$ cat config.mk
export PLATFORM = asap7
export DESIGN_NAME = cdb_arbiter
export DESIGN_NICKNAME = d
export VERILOG_FILES = /design/src/rtl/cdb_pkg.sv /design/src/rtl/cdb_fifo.sv /design/src/rtl/cdb_arbiter.sv
export SDC_FILE = /design/constraint.sdc
export NUM_CORES = 1
export LEC_CHECK = 0
export BUFFER_PORTS_ARGS = -buffer_cell BUFx2_ASAP7_75t_R
export CAP_MARGIN = 5
export CORE_AREA = 1 1 15.6 21.6
export CORNER = BC
export DETAILED_ROUTE_END_ITERATION = 10
export DIE_AREA = 0 0 16.6 22.6
export SLEW_MARGIN = 20
export SYNTH_ARGS = -nofsm -noshare
export SYNTH_HDL_FRONTEND = slang
export SYNTH_SLANG_ARGS = --single-unit
$ cat constraint.sdc
# times in ps, capacitances in fF
create_clock -name clk -period 244 [get_ports clk]
set_input_delay 0 -clock clk [delete_from_list [all_inputs] [get_ports clk]]
set_output_delay 0 -clock clk [all_outputs]
set_load 0.5 [all_outputs]
$ cat src/rtl/cdb_pkg.sv
// Shared types and constants for the common-data-bus arbiter.
package cdb_pkg;

  localparam int CDB_TAG_W  = 4;
  localparam int CDB_DATA_W = 32;

  typedef struct packed {
    logic [CDB_TAG_W-1:0]  tag;
    logic [CDB_DATA_W-1:0] data;
  } cdb_entry_t;

  typedef enum logic {
    GNT_ADD = 1'b0,
    GNT_MUL = 1'b1
  } grant_e;

endpackage

$ cat src/rtl/cdb_fifo.sv
// Per-FU result FIFO; DEPTH must be a power of two so the pointers wrap naturally.
module cdb_fifo #(
  parameter int DEPTH = 2,
  parameter int W     = 36
) (
  input  logic                       clk,
  input  logic                       reset,
  input  logic                       push,
  input  logic [W-1:0]               push_data,
  input  logic                       pop,
  output logic [W-1:0]               head,
  output logic                       full,
  output logic                       empty,
  output logic [$clog2(DEPTH):0]     count
);

  localparam int AW = $clog2(DEPTH);
  localparam int CW = AW + 1;

  logic [W-1:0]  mem [DEPTH];
  logic [AW-1:0] wr_ptr;
  logic [AW-1:0] rd_ptr;
  logic [CW-1:0] cnt;
  logic          do_push;
  logic          do_pop;

  assign full    = (cnt == CW'(DEPTH));
  assign empty   = (cnt == '0);
  assign count   = cnt;
  assign head    = mem[rd_ptr];
  assign do_push = push && !full;
  assign do_pop  = pop && !empty;

  always_ff @(posedge clk) begin
    if (do_push) begin
      mem[wr_ptr] <= push_data;
    end
  end

  // Simultaneous push and pop leaves the occupancy unchanged.
  always_ff @(posedge clk) begin
    if (reset) begin
      wr_ptr <= '0;
      rd_ptr <= '0;
      cnt    <= '0;
    end else begin
      if (do_push) wr_ptr <= wr_ptr + AW'(1);
      if (do_pop)  rd_ptr <= rd_ptr + AW'(1);
      unique case ({do_push, do_pop})
        2'b10:   cnt <= cnt + CW'(1);
        2'b01:   cnt <= cnt - CW'(1);
        default: cnt <= cnt;
      endcase
    end
  end

endmodule

$ cat src/rtl/cdb_arbiter.sv
// Two-FU common-data-bus arbiter: round-robin by default, fixed mul priority
// when CDB_MUL_PRIORITY_EN is defined.
module cdb_arbiter
  import cdb_pkg::*;
#(
  parameter int DEPTH  = 2,
  parameter int TAG_W  = CDB_TAG_W,
  parameter int DATA_W = CDB_DATA_W
) (
  input  logic                     clk,
  input  logic                     reset,
  input  logic                     add_valid,
  input  logic [TAG_W-1:0]         add_tag,
  input  logic [DATA_W-1:0]        add_data,
  output logic                     add_ready,
  input  logic                     mul_valid,
  input  logic [TAG_W-1:0]         mul_tag,
  input  logic [DATA_W-1:0]        mul_data,
  output logic                     mul_ready,
  output logic                     cdb_valid,
  output logic [TAG_W-1:0]         cdb_tag,
  output logic [DATA_W-1:0]        cdb_data,
  output logic [$clog2(DEPTH):0]   add_count,
  output logic [$clog2(DEPTH):0]   mul_count
);

  localparam int EW = TAG_W + DATA_W;

  logic [EW-1:0] add_head;
  logic [EW-1:0] mul_head;
  logic          add_full;
  logic          add_empty;
  logic          mul_full;
  logic          mul_empty;
  logic          add_push;
  logic          mul_push;
  logic          add_pop;
  logic          mul_pop;
  logic          grant_any;
  grant_e        grant;
  grant_e        last_grant;

  // Ready ignores any same-cycle pop so a full FIFO never accepts.
  assign add_ready = !add_full && !reset;
  assign mul_ready = !mul_full && !reset;
  assign add_push  = add_valid && add_ready;
  assign mul_push  = mul_valid && mul_ready;

  cdb_fifo #(.DEPTH(DEPTH), .W(EW)) u_add_fifo (
    .clk       (clk),
    .reset     (reset),
    .push      (add_push),
    .push_data ({add_tag, add_data}),
    .pop       (add_pop),
    .head      (add_head),
    .full      (add_full),
    .empty     (add_empty),
    .count     (add_count)
  );

  cdb_fifo #(.DEPTH(DEPTH), .W(EW)) u_mul_fifo (
    .clk       (clk),
    .reset     (reset),
    .push      (mul_push),
    .push_data ({mul_tag, mul_data}),
    .pop       (mul_pop),
    .head      (mul_head),
    .full      (mul_full),
    .empty     (mul_empty),
    .count     (mul_count)
  );

  always_comb begin
    grant_any = !add_empty || !mul_empty;
    grant     = GNT_ADD;
`ifdef CDB_MUL_PRIORITY_EN
    if (!mul_empty) grant = GNT_MUL;
`else
    if (!add_empty && !mul_empty) begin
      grant = (last_grant == GNT_MUL) ? GNT_ADD : GNT_MUL;
    end else if (add_empty) begin
      grant = GNT_MUL;
    end
`endif
    add_pop = grant_any && (grant == GNT_ADD) && !reset;
    mul_pop = grant_any && (grant == GNT_MUL) && !reset;
  end

  // The bus keeps its last tag/data on idle cycles; only cdb_valid drops.
  always_ff @(posedge clk) begin
    if (reset) begin
      cdb_valid  <= 1'b0;
      cdb_tag    <= '0;
      cdb_data   <= '0;
      last_grant <= GNT_MUL;
    end else begin
      cdb_valid <= grant_any;
      if (grant_any) begin
        last_grant <= grant;
        {cdb_tag, cdb_data} <= (grant == GNT_ADD) ? add_head : mul_head;
      end
    end
  end

endmodule

==> results of run 1 <==
worst min-delay path, delay by kind of cell:
family,cells,cell delay (ps)
buffers and inverters,5,60
AOI/OAI and AO/OA,1,16
area by class of cell:
cell class / instances / area share
Sequential cell: 192 / 0.332
Multi-Input combinational cell: 554 / 0.315
Timing Repair Buffer: 584 / 0.259
Clock buffer: 25 / 0.0320
Inverter: 121 / 0.0318
Tap cell: 152 / 0.0262
Clock inverter: 7 / 0.00397
cell families after synthesis:
logic type,count (synthesis),share of synthesized area
compound gates,310,0.255
xor+xnor,1,0.00130
buf+inv,189,0.116
flops,192,0.454
simple gates,243,0.175
Yosys cell counts:
master / number
NAND2x2_ASAP7_75t_R: 1
BUFx4f_ASAP7_75t_R: 5
NOR2x1_ASAP7_75t_R: 145
OR4x1_ASAP7_75t_R: 1
XNOR2x2_ASAP7_75t_R: 1
AO32x1_ASAP7_75t_R: 1
BUFx2_ASAP7_75t_R: 27
AND3x1_ASAP7_75t_R: 7
AO21x2_ASAP7_75t_R: 92
BUFx3_ASAP7_75t_R: 13
AOI21x1_ASAP7_75t_R: 5
AND2x4_ASAP7_75t_R: 3
INVx3_ASAP7_75t_R: 1
DFFHQNx1_ASAP7_75t_R: 192
AO21x1_ASAP7_75t_R: 95
NOR2x2_ASAP7_75t_R: 1
INVx4_ASAP7_75t_R: 1
OR5x1_ASAP7_75t_R: 1
OR3x1_ASAP7_75t_R: 4
OA211x2_ASAP7_75t_R: 74
BUFx6f_ASAP7_75t_R: 7
OA21x2_ASAP7_75t_R: 43
BUFx12f_ASAP7_75t_R: 16
INVx1_ASAP7_75t_R: 119
AND2x2_ASAP7_75t_R: 4
NAND2x1_ASAP7_75t_R: 76
stage by stage:
step,utilization,cell area [µm²],setup slack [ps]
detailed placement,0.438,131,25.6
global placement,0.438,131,28.0
floorplan,-,123,59.4
finish,0.566,169,21.4
global route,0.566,169,15.8
CTS,0.518,154,23.9
sequential cells by signal (all words and copies together), names as in the netlist, named ones only:
| name | count |
|---|---|
| cdb_data | 32 |
| cdb_tag | 4 |
| cdb_valid | 1 |
| last_grant | 1 |
| u_add_fifo.count | 2 |
| u_add_fifo.mem | 72 |
| u_add_fifo.rd_ptr | 1 |
| u_add_fifo.wr_ptr | 1 |
| u_mul_fifo.count | 2 |
| u_mul_fifo.mem | 72 |
| u_mul_fifo.rd_ptr | 1 |
| u_mul_fifo.wr_ptr | 1 |
power by group through the flow:
stage	logic, mW	registers, mW	clock network (mW)
4_1_cts	1.20	1.87	1.12
3_3_place_gp	1.02	1.91	0
5_1_grt	1.35	1.88	1.15
2_1_floorplan	0.886	1.88	0
3_5_place_dp	1.02	1.91	0
6_report	1.28	1.87	1.11
metal layers:
metal / vias up / track usage / part of all wire / routed length, µm
M7: - / 0 / 0 / 0
M6: 0 / 0 / 0 / 0
M5: 0 / 0.0241 / 0.020 / 57
M4: 63 / 0.0252 / 0.057 / 158
M3: 325 / 0.204 / 0.56 / 1560
M2: 5076 / 0.169 / 0.36 / 1020
M1: 4099 / - / - / -
path summary, 6_finish.rpt:
check                                                 startpoint                               to  depth (start not counted)
worst max-delay path            u_mul_fifo.count[0]$_SDFFE_PP0P_        cdb_data[14]$_SDFFE_PP0P_                          5
worst min-delay path                                add_data[18]  u_add_fifo.mem[1][18]$_DFFE_PP_                          6
worst max register to register  u_mul_fifo.count[0]$_SDFFE_PP0P_        cdb_data[14]$_SDFFE_PP0P_                          5
worst min register to register          cdb_data[9]$_SDFFE_PP0P_         cdb_data[9]$_SDFFE_PP0P_                          2
==> qor.log, run 1 <==
INFO  power_and_ir_drop power_per_cell_area=25300nW/µm²
INFO  clock_network  cts.clk_slew.worst_paths=14ps
INFO  power_and_ir_drop power_switching_share=0.275
INFO  clock_network  post_cts.repair.setup_buffers=0
INFO  clock_network  htree_num_levels=4
INFO  drt            detail_route.wl_per_cell=1.71µm
INFO  worst_setup_path worstPathArrival=283ps
INFO  placement      post-dp-hpwl=1.88mm
INFO  worst_setup_path path_delay_family=compound AO/OA/AOI/OAI gates
INFO  run_status     status=complete, no violations
INFO  drt            drtIter0Drc=200
INFO  sta            setup_violations=0
INFO  synth          synth_largest_type_area_fraction=0.454
INFO  clock_network  numClockSinks=192
INFO  sta            share_of_the_cycle_needed_by_the_critical_path_after_routing=0.912
INFO  placement      placed_cells_incl_taps=1163
INFO  sta            grt_setup_unrepaired=false
INFO  final_layout   design.final.nets=1546
INFO  power_and_ir_drop power_frac_seq=0.438
INFO  synth          yosys_register_bits=192
INFO  drt            drt_drc_violations_left=0
INFO  synth          yosys.area.top_type=DFFHQNx1_ASAP7_75t_R
INFO  worst_setup_path timing.critical_path.cells=NAND2x2 > AO21x2 > OA211x2 > OA21x2 > AO21x1
INFO  global_route   grt_max_degree=40
INFO  synth          ys_seq_area_frac=0.454
INFO  die            fp.dieArea=375µm²
INFO  placement      weighted_congestion_reported_at_the_end_of_routability_driven_placement=0.554
INFO  sta            fin_skew=4.37ps
INFO  worst_setup_path reg2reg_setup_slack=21ps
INFO  synth          synth_nets=1011
INFO  synth          synth_top_cells_by_area=DFFHQNx1_ASAP7_75t_R, NOR2x1_ASAP7_75t_R, AO21x2_ASAP7_75t_R
INFO  drt            route.final.wire_length=2.79mm
INFO  clock_network  cts-root-to-sink-buffers=2
INFO  worst_setup_path critical_path.slowest_cell=DFFHQNx1_ASAP7_75t_R
INFO  final_layout   multiInputGateArea=53.2µm²
INFO  clock_network  cts_root_buf=BUFx4_ASAP7_75t_R
INFO  die            design.portCount=119
INFO  global_route   first_pass_grt_wire_length=4.19mm
INFO  final_layout   filler_cell_count=1676
INFO  drt            ant_nets=0
INFO  worst_setup_path critPathMaxStageDelay=58ps
INFO  die            floorplan.die.height=22.6µm
INFO  clock_network  post_cts_resize_count=0
INFO  sta            setup_tns=0ps
INFO  power_and_ir_drop p_switching=1.17mW
INFO  placement      io_buffer_count=118
INFO  sta            finalHoldViolations=0
INFO  die            core.rowCount=76
INFO  clock_network  cts_tree=built
INFO  power_and_ir_drop total_power=4.26mW
INFO  final_layout   layout_common_cells=BUFx2_ASAP7_75t_R, DFFHQNx1_ASAP7_75t_R, NOR2x1_ASAP7_75t_R
INFO  hold_path      hold_class=primary input to register
INFO  clock_network  insertion_delay=65ps
INFO  die            die_width=16.6µm
INFO  final_layout   area_growth=36.8%
INFO  die            start_util=0.414
INFO  synth          synth.cell_area=123µm²
INFO  worst_setup_path crit_fanout=39
INFO  worst_setup_path cp.required=304ps
INFO  synth          average_footprint_of_a_synthesized_cell=0.132µm²
INFO  drt            drt_pass1_iterations=4
INFO  worst_setup_path worst-setup-path-type=register to register
INFO  final_layout   final_layout_size_suffix_gt1_frac=0.566
INFO  power_and_ir_drop p_leak=102nW
INFO  worst_setup_path crit_buf_inv=0
INFO  power_and_ir_drop vdd.ir_drop.worst=0.00937V
INFO  final_layout   antennaDiodeCount=0
INFO  clock_network  cts-buffers-inserted=17
INFO  sta            relative_slew_slack=0.667
INFO  synth          synth_cells=935
INFO  sta            min_period=223ps
INFO  drt            num_vias=9563
INFO  global_route   grt_overflow=0
INFO  synth          netlist-cell-type-count=26
INFO  worst_setup_path setup.worst_path.start_class=register
INFO  global_route   first_global_vias=8605
INFO  power_and_ir_drop comb_power_share=0.301
INFO  clock_network  postCtsHoldBufs=241
INFO  sta            maxClockFrequency=4.49GHz
INFO  run            cap_viol_max_count=0
INFO  sta            timing_worst_slew_pin_value=107ps
INFO  worst_setup_path endpoint_kind=register
INFO  die            floorplan.core_area=298µm²
INFO  synth          yosys_warnings=1
INFO  final_layout   fin_cells=1635
INFO  drt            drt-vias-per-instance=5.85
INFO  sta            final_max_slew_viol_count=0
INFO  power_and_ir_drop power_report.internal_total=3.09mW
INFO  sta            timing.hold.ws=2.54ps
INFO  final_layout   seqCellArea=56.0µm²
INFO  global_route   grt_use_total=0.0879
INFO  power_and_ir_drop clock_power_share=0.261
INFO  final_layout   most_frequent_standard_cell_in_the_layout_excluding_fill_and_tap_cells=BUFx2_ASAP7_75t_R
No activity file was read; power rests on OpenSTA's default activity.
==> inputs of run 2 (changes only) <==
--- a/config.mk
+++ b/config.mk
@@ -11,6 +11,8 @@
 export CORNER = BC
 export DETAILED_ROUTE_END_ITERATION = 10
 export DIE_AREA = 0 0 16.6 22.6
+export GPL_TIMING_DRIVEN = 0
+export SKIP_LAST_GASP = 1
 export SLEW_MARGIN = 20
 export SYNTH_ARGS = -nofsm -noshare
 export SYNTH_HDL_FRONTEND = slang
==> run 2 against run 1 <==
Effect of this change: flip-flop and latch count stayed put; cell count is 2.6% higher; clock power hardly changed; non-clock buffer count is 44 higher; sequential power hardly changed; critical path depth is 4 higher; power is 1.6% higher; register-to-register slack better by 13 ps; sequential share of layout area is 1.2 points lower; critical endpoint is now u_mul_fifo.mem[1][11]$_DFFE_PP_; largest power group unchanged.
==> qor.log, run 2 (same netlist as run 1, synthesis figures left out) <==
INFO  drt            wl_m4=164µm [+3.8%]
INFO  power_and_ir_drop power_frac_seq=0.429 [-0.009]
INFO  run            cap_viol_max_count=0 [unchanged]
INFO  global_route   grt_overflow=0 [unchanged]
INFO  placement      weighted_congestion_reported_at_the_end_of_routability_driven_placement=0.543 [-2.0%]
INFO  power_and_ir_drop total_power=4.33mW [+1.6%]
INFO  final_layout   most_frequent_standard_cell_in_the_layout_excluding_fill_and_tap_cells=BUFx2_ASAP7_75t_R
INFO  worst_setup_path cp.required=303ps [about the same]
INFO  clock_network  cts.clk_slew.worst_paths=14ps [about the same]
INFO  clock_network  cts_tree=built
INFO  drt            route.final.wire_length=2.98mm [+6.8%]
INFO  placement      io_buffer_count=116 [-1.7%]
INFO  placement      post-dp-hpwl=2.00mm [+6.4%]
INFO  final_layout   multiInputGateArea=53.2µm² [about the same]
INFO  worst_setup_path critical_path_depth=9 [+4]
INFO  global_route   grt_use_total=0.0938 [+0.00584]
INFO  drt            detail_route.wl_per_cell=1.78µm [+4.1%]
INFO  global_route   grt_max_degree=17 [-57%]
INFO  sta            finalHoldViolations=0 [unchanged]
INFO  die            core.rowCount=76 [unchanged]
INFO  sta            fin_skew=4.01ps [-0.368 ps]
INFO  worst_setup_path endpoint_kind=register
INFO  worst_setup_path reg2reg_setup_slack=34ps [+13 ps]
INFO  power_and_ir_drop power_per_cell_area=24800nW/µm² [-1.9%]
INFO  clock_network  insertion_delay=64ps [about the same]
INFO  worst_setup_path path_delay_family=buffers and inverters
INFO  clock_network  htree_num_levels=4 [unchanged]
INFO  worst_setup_path critPathMaxStageDelay=56ps [about the same]
INFO  final_layout   seqCellArea=56.0µm² [about the same]
INFO  final_layout   layout.cell_area.non_filler=175µm² [+3.6%]
INFO  power_and_ir_drop clock_power_share=0.264 [+0.003]
INFO  global_route   first_global_vias=8913 [+3.6%]
INFO  final_layout   top_regs=u_add_fifo.mem: 72 flops, u_mul_fifo.mem: 72 flops, cdb_data: 32 flops
INFO  placement      dpl-instance-area=136µm² [+4.3%]
INFO  hold_path      hold_class=primary input to register
INFO  drt            detailroute.wirelength.m3=1.56mm [+0.26%]
INFO  power_and_ir_drop p_switching=1.16mW [-1.1%]
INFO  worst_setup_path worst_r2r_path_depth=9 [+4]
INFO  power_and_ir_drop comb_power_share=0.307 [+0.006]
INFO  power_and_ir_drop power_switching_share=0.267 [-0.00743]
INFO  die            start_util=0.414 [unchanged]
INFO  clock_network  post_cts_resize_count=0 [unchanged]
INFO  final_layout   filler_cell_count=1726 [+3.0%]
INFO  worst_setup_path timing.critical_path.cells=INVx3 > OA21x2 > BUFx6f > AND3x1 > BUFx6f > BUFx12f > NOR2x1 > AO21x1 > BUFx2
INFO  final_layout   layout.core_utilization=0.587 [+0.0204]
INFO  worst_setup_path critical_path.slowest_cell=DFFHQNx1_ASAP7_75t_R
INFO  drt            drt-vias-per-instance=5.97 [+2.0%]
INFO  sta            setup_violations=0 [unchanged]
INFO  drt            drt_pass1_iterations=3 [-1]
INFO  clock_network  cts-buffers-inserted=17 [unchanged]
INFO  drt            num_vias=10000 [+4.7%]
INFO  global_route   first_pass_grt_wire_length=4.45mm [+6.4%]
INFO  worst_setup_path crit_end=u_mul_fifo.mem[1][11]$_DFFE_PP_
INFO  worst_setup_path crit_top_cell=BUFx6f_ASAP7_75t_R
INFO  clock_network  cts_root_buf=BUFx4_ASAP7_75t_R
INFO  final_layout   antennaDiodeCount=0 [unchanged]
INFO  final_layout   layout_common_cells=BUFx2_ASAP7_75t_R, DFFHQNx1_ASAP7_75t_R, NOR2x1_ASAP7_75t_R
INFO  worst_setup_path worst-setup-path-type=register to register
INFO  final_layout   area_growth=41.7%
INFO  sta            setup_tns=0ps [unchanged]
INFO  die            floorplan.die.height=22.6µm [unchanged]
INFO  clock_network  postCtsHoldBufs=250 [+3.7%]
INFO  drt            wl_m2=1.19mm [+17%]
INFO  final_layout   design.final.nets=1590 [+2.8%]
INFO  sta            grt_setup_unrepaired=false
INFO  worst_setup_path setup.worst_path.start=u_mul_fifo.count[0]$_SDFFE_PP0P_
INFO  die            design.portCount=119 [unchanged]
INFO  worst_setup_path crit-reg2reg-capture=u_mul_fifo.mem[1][11]$_DFFE_PP_
INFO  final_layout   final_layout_size_suffix_gt1_frac=0.577 [+0.0103]
INFO  power_and_ir_drop p_leak=109nW [+6.1%]
INFO  clock_network  cts-root-to-sink-buffers=2 [unchanged]
INFO  drt            ant_nets=0 [unchanged]
INFO  power_and_ir_drop vdd.ir_drop.worst=0.00769V [-18%]
INFO  sta            timing.hold.ws=1.77ps [-0.776 ps]
INFO  worst_setup_path crit_buf_inv=5 [+5]
INFO  sta            final_max_slew_viol_count=0 [unchanged]
INFO  drt            drt_drc_violations_left=0 [unchanged]
INFO  worst_setup_path worstPathArrival=268ps [-14 ps]
INFO  run_status     status=complete, no violations
INFO  clock_network  post_cts.repair.setup_buffers=0 [unchanged]
INFO  hold_path      min_from=add_data[7]
INFO  die            die_width=16.6µm [unchanged]
INFO  sta            share_of_the_cycle_needed_by_the_critical_path_after_routing=0.859 [-0.0534]
INFO  power_and_ir_drop power_report.internal_total=3.18mW [+2.7%]
INFO  die            fp.dieArea=375µm² [unchanged]
INFO  clock_network  numClockSinks=192 [unchanged]
INFO  drt            drtIter0Drc=143 [-28%]
INFO  worst_setup_path reg2reg_from=u_mul_fifo.count[0]$_SDFFE_PP0P_
INFO  worst_setup_path setup.worst_path.start_class=register
INFO  die            floorplan.core_area=298µm² [unchanged]
INFO  sta            relative_slew_slack=0.835 [+0.169]
INFO  worst_setup_path crit_fanout=10 [-74%]
INFO  sta            min_period=210ps [-13.0 ps]
INFO  sta            maxClockFrequency=4.77GHz [+6.2%]
INFO  sta            timing_worst_slew_pin_value=52.7ps [-54.0 ps]
==> run 2: per-stage QoR <==
| stage | std cells | worst slack [ps] |
|---|---|---|
| floorplan | 935 | 59.4 |
| global placement | 1203 | 42.1 |
| detailed placement | 1203 | 41.3 |
| CTS | 1484 | 38.0 |
| global route | 1678 | 29.9 |
| finish | 1678 | 34.4 |
==> run 2: power groups by stage <==
stage          combinational [mW]  sequential, mW  clock [mW]
3_5_place_dp                 1.07            1.89           0
5_1_grt                      1.40            1.87        1.19
3_3_place_gp                 1.06            1.89           0
6_report                     1.33            1.86        1.14
2_1_floorplan               0.886            1.88           0
4_1_cts                      1.23            1.86        1.15
==> run 2: routing by layer <==
| metal | vias to the layer above | GRT usage | part of all wire |
|---|---|---|---|
| M6 | 0 | 0 | 0 |
| M7 | - | 0 | 0 |
| M4 | 62 | 0.0231 | 0.055 |
| M2 | 5398 | 0.202 | 0.40 |
| M3 | 367 | 0.207 | 0.52 |
| M1 | 4186 | - | - |
| M5 | 0 | 0.0203 | 0.021 |
==> run 2: layout make-up <==
cell class,instances,share of cell area
Buffer,68,0.0509
Clock buffer,27,0.0341
Clock inverter,4,0.00167
Inverter,121,0.0307
Multi-Input combinational cell,554,0.304
Sequential cell,192,0.320
Tap cell,152,0.0253
Timing Repair Buffer,560,0.233
==> run 2: worst min-delay path by stage <==
stage,endpoint,cells after the start
after floorplan,u_add_fifo.mem[1][31]$_DFFE_PP_,1
after CTS,u_mul_fifo.mem[1][15]$_DFFE_PP_,2
after global placement,u_mul_fifo.count[0]$_SDFFE_PP0P_,2
final,u_add_fifo.mem[1][7]$_DFFE_PP_,6
after detailed placement,u_mul_fifo.count[0]$_SDFFE_PP0P_,2
after global routing,u_add_fifo.mem[1][7]$_DFFE_PP_,6
==> run 2: worst reg2reg max path, stage delays in order, from the launching register on <==
cell and delay (ps):
DFFHQNx1_ASAP7_75t_R 56, INVx3_ASAP7_75t_R 14, OA21x2_ASAP7_75t_R 19, BUFx6f_ASAP7_75t_R 13, AND3x1_ASAP7_75t_R 21, BUFx6f_ASAP7_75t_R 18
BUFx12f_ASAP7_75t_R 22, NOR2x1_ASAP7_75t_R 11, AO21x1_ASAP7_75t_R 16, BUFx2_ASAP7_75t_R 13
==> inputs of run 3 (changes only) <==
--- a/config.mk
+++ b/config.mk
@@ -7,13 +7,15 @@
 export LEC_CHECK = 0
 export BUFFER_PORTS_ARGS = -buffer_cell BUFx2_ASAP7_75t_R
 export CAP_MARGIN = 5
-export CORE_AREA = 1 1 15.6 21.6
+export CORE_AREA = 1 1 18.1 18.3
 export CORNER = BC
 export DETAILED_ROUTE_END_ITERATION = 10
-export DIE_AREA = 0 0 16.6 22.6
+export DIE_AREA = 0 0 19.1 19.3
 export GPL_TIMING_DRIVEN = 0
 export SKIP_LAST_GASP = 1
 export SLEW_MARGIN = 20
 export SYNTH_ARGS = -nofsm -noshare
 export SYNTH_HDL_FRONTEND = slang
+export SYNTH_HIERARCHICAL = 1
+export SYNTH_MINIMUM_KEEP_SIZE = 0
 export SYNTH_SLANG_ARGS = --single-unit
==> run 3 against run 2 <==
Effect of this change: critical path depth increased by 2; clock-buffer cell count shrank 3; die area fell by 1.7%; global-route usage fell by 0.47 points; core utilization shrank 1.7 points; final area shrank 5.4%; critical path type unchanged; worst hold slack improved by 4.7 ps; maximum frequency down 12%; critical endpoint is now u_add_fifo/mem[1][25]$_DFFE_PP_; area after synthesis shrank 2.0%; clock power is 17% lower; register-to-register slack worse by 28 ps.
==> qor.log, run 3 <==
INFO  run            cap_viol_max_count=0 [unchanged]
INFO  hold_path      worst_hold_path.endpoint=u_add_fifo/wr_ptr$_SDFFE_PP0P_
INFO  clock_network  cts-root-to-sink-buffers=2 [unchanged]
INFO  die            floorplan.die.height=19.3µm [-15%]
INFO  worst_setup_path setup.worst_path.start=u_add_fifo/count[1]$_SDFFE_PP0P_
INFO  synth          synth_nets=972 [-3.9%]
INFO  sta            finalHoldViolations=0 [unchanged]
INFO  placement      post-dp-hpwl=1.89mm [-5.5%]
INFO  hold_path      min_path_cells=6 [unchanged]
INFO  drt            ant_nets=0 [unchanged]
INFO  final_layout   most_frequent_standard_cell_in_the_layout_excluding_fill_and_tap_cells=BUFx2_ASAP7_75t_R
INFO  power_and_ir_drop clock_power_share=0.237 [-0.027]
INFO  worst_setup_path crit_fanout=10 [unchanged]
INFO  drt            drt-vias-per-instance=6.05 [+1.4%]
INFO  hold_path      min_from=add_valid
INFO  sta            setup_violations=0 [unchanged]
INFO  sta            relative_slew_slack=0.842 [+0.00634]
INFO  power_and_ir_drop power_frac_seq=0.471 [+0.042]
INFO  synth          synth_top_flop_cell=DFFHQNx1_ASAP7_75t_R
INFO  sta            min_period=237ps [+27.9 ps]
INFO  die            start_util=0.417 [+0.00251]
INFO  sta            setup_tns=0ps [unchanged]
INFO  synth          synth_largest_type_area_fraction=0.463 [+0.00941]
INFO  global_route   grt_use_total=0.0891 [-0.00466]
INFO  global_route   first_pass_grt_wire_length=4.10mm [-7.8%]
INFO  final_layout   design.final.nets=1483 [-6.7%]
INFO  power_and_ir_drop comb_power_share=0.292 [-0.015]
INFO  worst_setup_path worst-setup-path-type=register to register
INFO  placement      weighted_congestion_reported_at_the_end_of_routability_driven_placement=0.551 [+1.5%]
INFO  drt            detail_route.wl_per_cell=1.78µm [+0.27%]
INFO  final_layout   fin_cells=1545 [-7.9%]
INFO  placement      placed_cells_incl_taps=1140 [-5.2%]
INFO  power_and_ir_drop p_leak=103nW [-5.0%]
INFO  die            fp.dieArea=369µm² [-1.7%]
INFO  worst_setup_path crit-reg2reg-capture=u_add_fifo/mem[1][25]$_DFFE_PP_
INFO  clock_network  cts-buffers-inserted=17 [unchanged]
INFO  worst_setup_path cp.required=300ps [-3 ps]
INFO  drt            drt_pass1_iterations=4 [+1]
INFO  sta            timing.hold.ws=6.48ps [+4.71 ps]
INFO  final_layout   layout.core_utilization=0.570 [-0.0169]
INFO  drt            drtIter0Drc=140 [-2.1%]
INFO  synth          netlist-cell-type-count=24 [-7.7%]
INFO  synth          synth.cell_area=121µm² [-2.0%]
INFO  final_layout   antennaDiodeCount=0 [unchanged]
INFO  power_and_ir_drop power_per_cell_area=24000nW/µm² [-3.1%]
INFO  power_and_ir_drop vdd.ir_drop.worst=0.00755V [-1.8%]
INFO  placement      io_buffer_count=118 [+1.7%]
INFO  clock_network  cts_root_buf=BUFx4_ASAP7_75t_R
INFO  worst_setup_path endpoint_kind=register
INFO  drt            drt_drc_violations_left=0 [unchanged]
INFO  synth          most_frequently_used_cell_type_in_the_post_synthesis_netlist=DFFHQNx1_ASAP7_75t_R
INFO  final_layout   area_growth=36.8%
INFO  drt            route.final.wire_length=2.75mm [-7.7%]
INFO  die            design.portCount=119 [unchanged]
INFO  drt            wl_m2=1.22mm [+2.4%]
INFO  sta            fin_skew=5.44ps [+1.43 ps]
INFO  synth          average_footprint_of_a_synthesized_cell=0.135µm² [+2.2%]
INFO  sta            maxClockFrequency=4.21GHz [-12%]
INFO  worst_setup_path worst_r2r_path_depth=11 [+2]
INFO  worst_setup_path setup.worst_path.start_class=register
INFO  drt            wl_m4=152µm [-7.3%]
INFO  clock_network  numClockSinks=192 [unchanged]
INFO  die            core.rowCount=63 [-17%]
INFO  synth          synth_top_cells_by_area=DFFHQNx1_ASAP7_75t_R, OA21x2_ASAP7_75t_R, NAND2x1_ASAP7_75t_R
INFO  worst_setup_path reg2reg_setup_slack=7ps [-28 ps]
INFO  sta            share_of_the_cycle_needed_by_the_critical_path_after_routing=0.973 [+0.114]
INFO  final_layout   layout_common_cells=BUFx2_ASAP7_75t_R, DFFHQNx1_ASAP7_75t_R, NAND2x1_ASAP7_75t_R
INFO  worst_setup_path reg2reg_from=u_add_fifo/count[1]$_SDFFE_PP0P_
INFO  drt            detailroute.wirelength.m3=1.29mm [-18%]
INFO  sta            timing_worst_slew_pin_value=50.7ps [-2.03 ps]
INFO  synth          yosys_warnings=34 [+33]
INFO  final_layout   final_layout_size_suffix_gt1_frac=0.608 [+0.0315]
INFO  placement      dpl-instance-area=133µm² [-2.3%]
INFO  sta            grt_setup_unrepaired=false
INFO  global_route   grt_max_degree=17 [unchanged]
INFO  synth          synth_top_cells_by_count=DFFHQNx1_ASAP7_75t_R, NAND2x1_ASAP7_75t_R, OA21x2_ASAP7_75t_R
INFO  final_layout   top_regs=u_add_fifo/mem: 72 flops, u_mul_fifo/mem: 72 flops, cdb_data: 32 flops
INFO  run_status     status=complete, no violations
INFO  sta            final_max_slew_viol_count=0 [unchanged]
INFO  synth          asyncSetResetFlopFracSynth=0 [unchanged]
INFO  final_layout   layout.cell_area.non_filler=165µm² [-5.4%]
INFO  hold_path      hold_class=primary input to register
INFO  worst_setup_path worstPathArrival=293ps [+25 ps]
INFO  power_and_ir_drop p_switching=1.07mW [-7.3%]
INFO  clock_network  cts.clk_slew.worst_paths=13ps [about the same]
INFO  synth          yosys_register_bits=192 [unchanged]
INFO  synth          yosys.area.top_type=DFFHQNx1_ASAP7_75t_R
INFO  synth          synth_cells=896 [-4.2%]
INFO  global_route   grt_overflow=0 [unchanged]
INFO  die            floorplan.core_area=290µm² [-2.6%]
INFO  global_route   first_global_vias=8220 [-7.8%]
INFO  die            die_width=19.1µm [+15%]
INFO  clock_network  htree_num_levels=4 [unchanged]
INFO  final_layout   filler_cell_count=1575 [-8.7%]
INFO  clock_network  cts_tree=built
INFO  power_and_ir_drop power_report.internal_total=2.90mW [-8.7%]
INFO  power_and_ir_drop power_switching_share=0.270 [+0.00314]
INFO  drt            num_vias=9353 [-6.6%]
INFO  clock_network  insertion_delay=66ps [+2 ps]
INFO  synth          ys_seq_area_frac=0.463 [+0.00941]
## run 3: worst max-delay path by stage
stage                                            to  slack [ps]  cells past startpoint
floorplan                                  register           7                      8
global route        u_add_fifo/mem[1][25]$_DFFE_PP_           2                     11
detailed placement                         register         -11                      8
CTS                  u_mul_fifo/rd_ptr$_SDFFE_PP0P_           1                      9
global placement                           register         -11                      8
finish              u_add_fifo/mem[1][25]$_DFFE_PP_           7                     11
## run 3: cell families after synthesis
| group | share of synthesized area |
|---|---|
| AO/OA/AOI/OAI | 0.253 |
| flip-flops | 0.463 |
| buffers and inverters | 0.103 |
| AND/OR/NAND/NOR | 0.178 |
| XOR/XNOR | 0.00265 |
## run 3: cell type report
| class | instances | area [µm²] | area share |
|---|---|---|---|
| Clock inverter | 7 | 0.598 | 0.00361 |
| Inverter | 125 | 5.61 | 0.0339 |
| Buffer | 59 | 6.75 | 0.0408 |
| Clock buffer | 24 | 4.33 | 0.0262 |
| Timing Repair Buffer | 493 | 36.0 | 0.217 |
| Sequential cell | 192 | 56.0 | 0.339 |
| Tap cell | 126 | 3.67 | 0.0222 |
| Multi-Input combinational cell | 519 | 52.5 | 0.317 |
## run 3: critical path, stage by stage, from the launching register on
cell,delay (ps)
DFFHQNx1_ASAP7_75t_R,52
INVx3_ASAP7_75t_R,12
NAND2x1_ASAP7_75t_R,18
INVx1_ASAP7_75t_R,10
NOR2x1_ASAP7_75t_R,10
AND2x2_ASAP7_75t_R,23
INVx1_ASAP7_75t_R,13
AO211x2_ASAP7_75t_R,20
BUFx6f_ASAP7_75t_R,16
BUFx6f_ASAP7_75t_R,19
NAND2x1_ASAP7_75t_R,11
OA21x2_ASAP7_75t_R,17
## run 3: per-layer routing
| layer | GRT usage | share of wire |
|---|---|---|
| M2 | 0.216 | 0.44 |
| M3 | 0.172 | 0.47 |
| M4 | 0.0216 | 0.055 |
| M5 | 0.0254 | 0.034 |
| M6 | 0 | 0 |
| M7 | 0 | 0 |
## run 3: power by group through the flow
stage	Sequential [mW]	Combinational (mW)	Clock (mW)
after CTS	1.87	1.11	0.951
after global routing	1.88	1.22	0.982
after detailed placement	1.90	1.02	0
final	1.87	1.16	0.942
after floorplan	1.89	0.866	0
after global placement	1.90	1.02	0
## run 3: repair_timing
action	4_1_cts	5_1_grt
endpoints found under the setup margin	2	25
resized for setup	0	3
setup buffers	1	0
endpoints found under the hold margin	156	69
hold buffers	236	138
## run 3: per-stage QoR
stage / power, mW / worst slack (ps)
floorplan: 2.76 / 7.46
global placement: 2.92 / -11.2
detailed placement: 2.93 / -10.9
CTS: 3.93 / 1.49
global route: 4.08 / 2.03
finish: 3.97 / 6.53
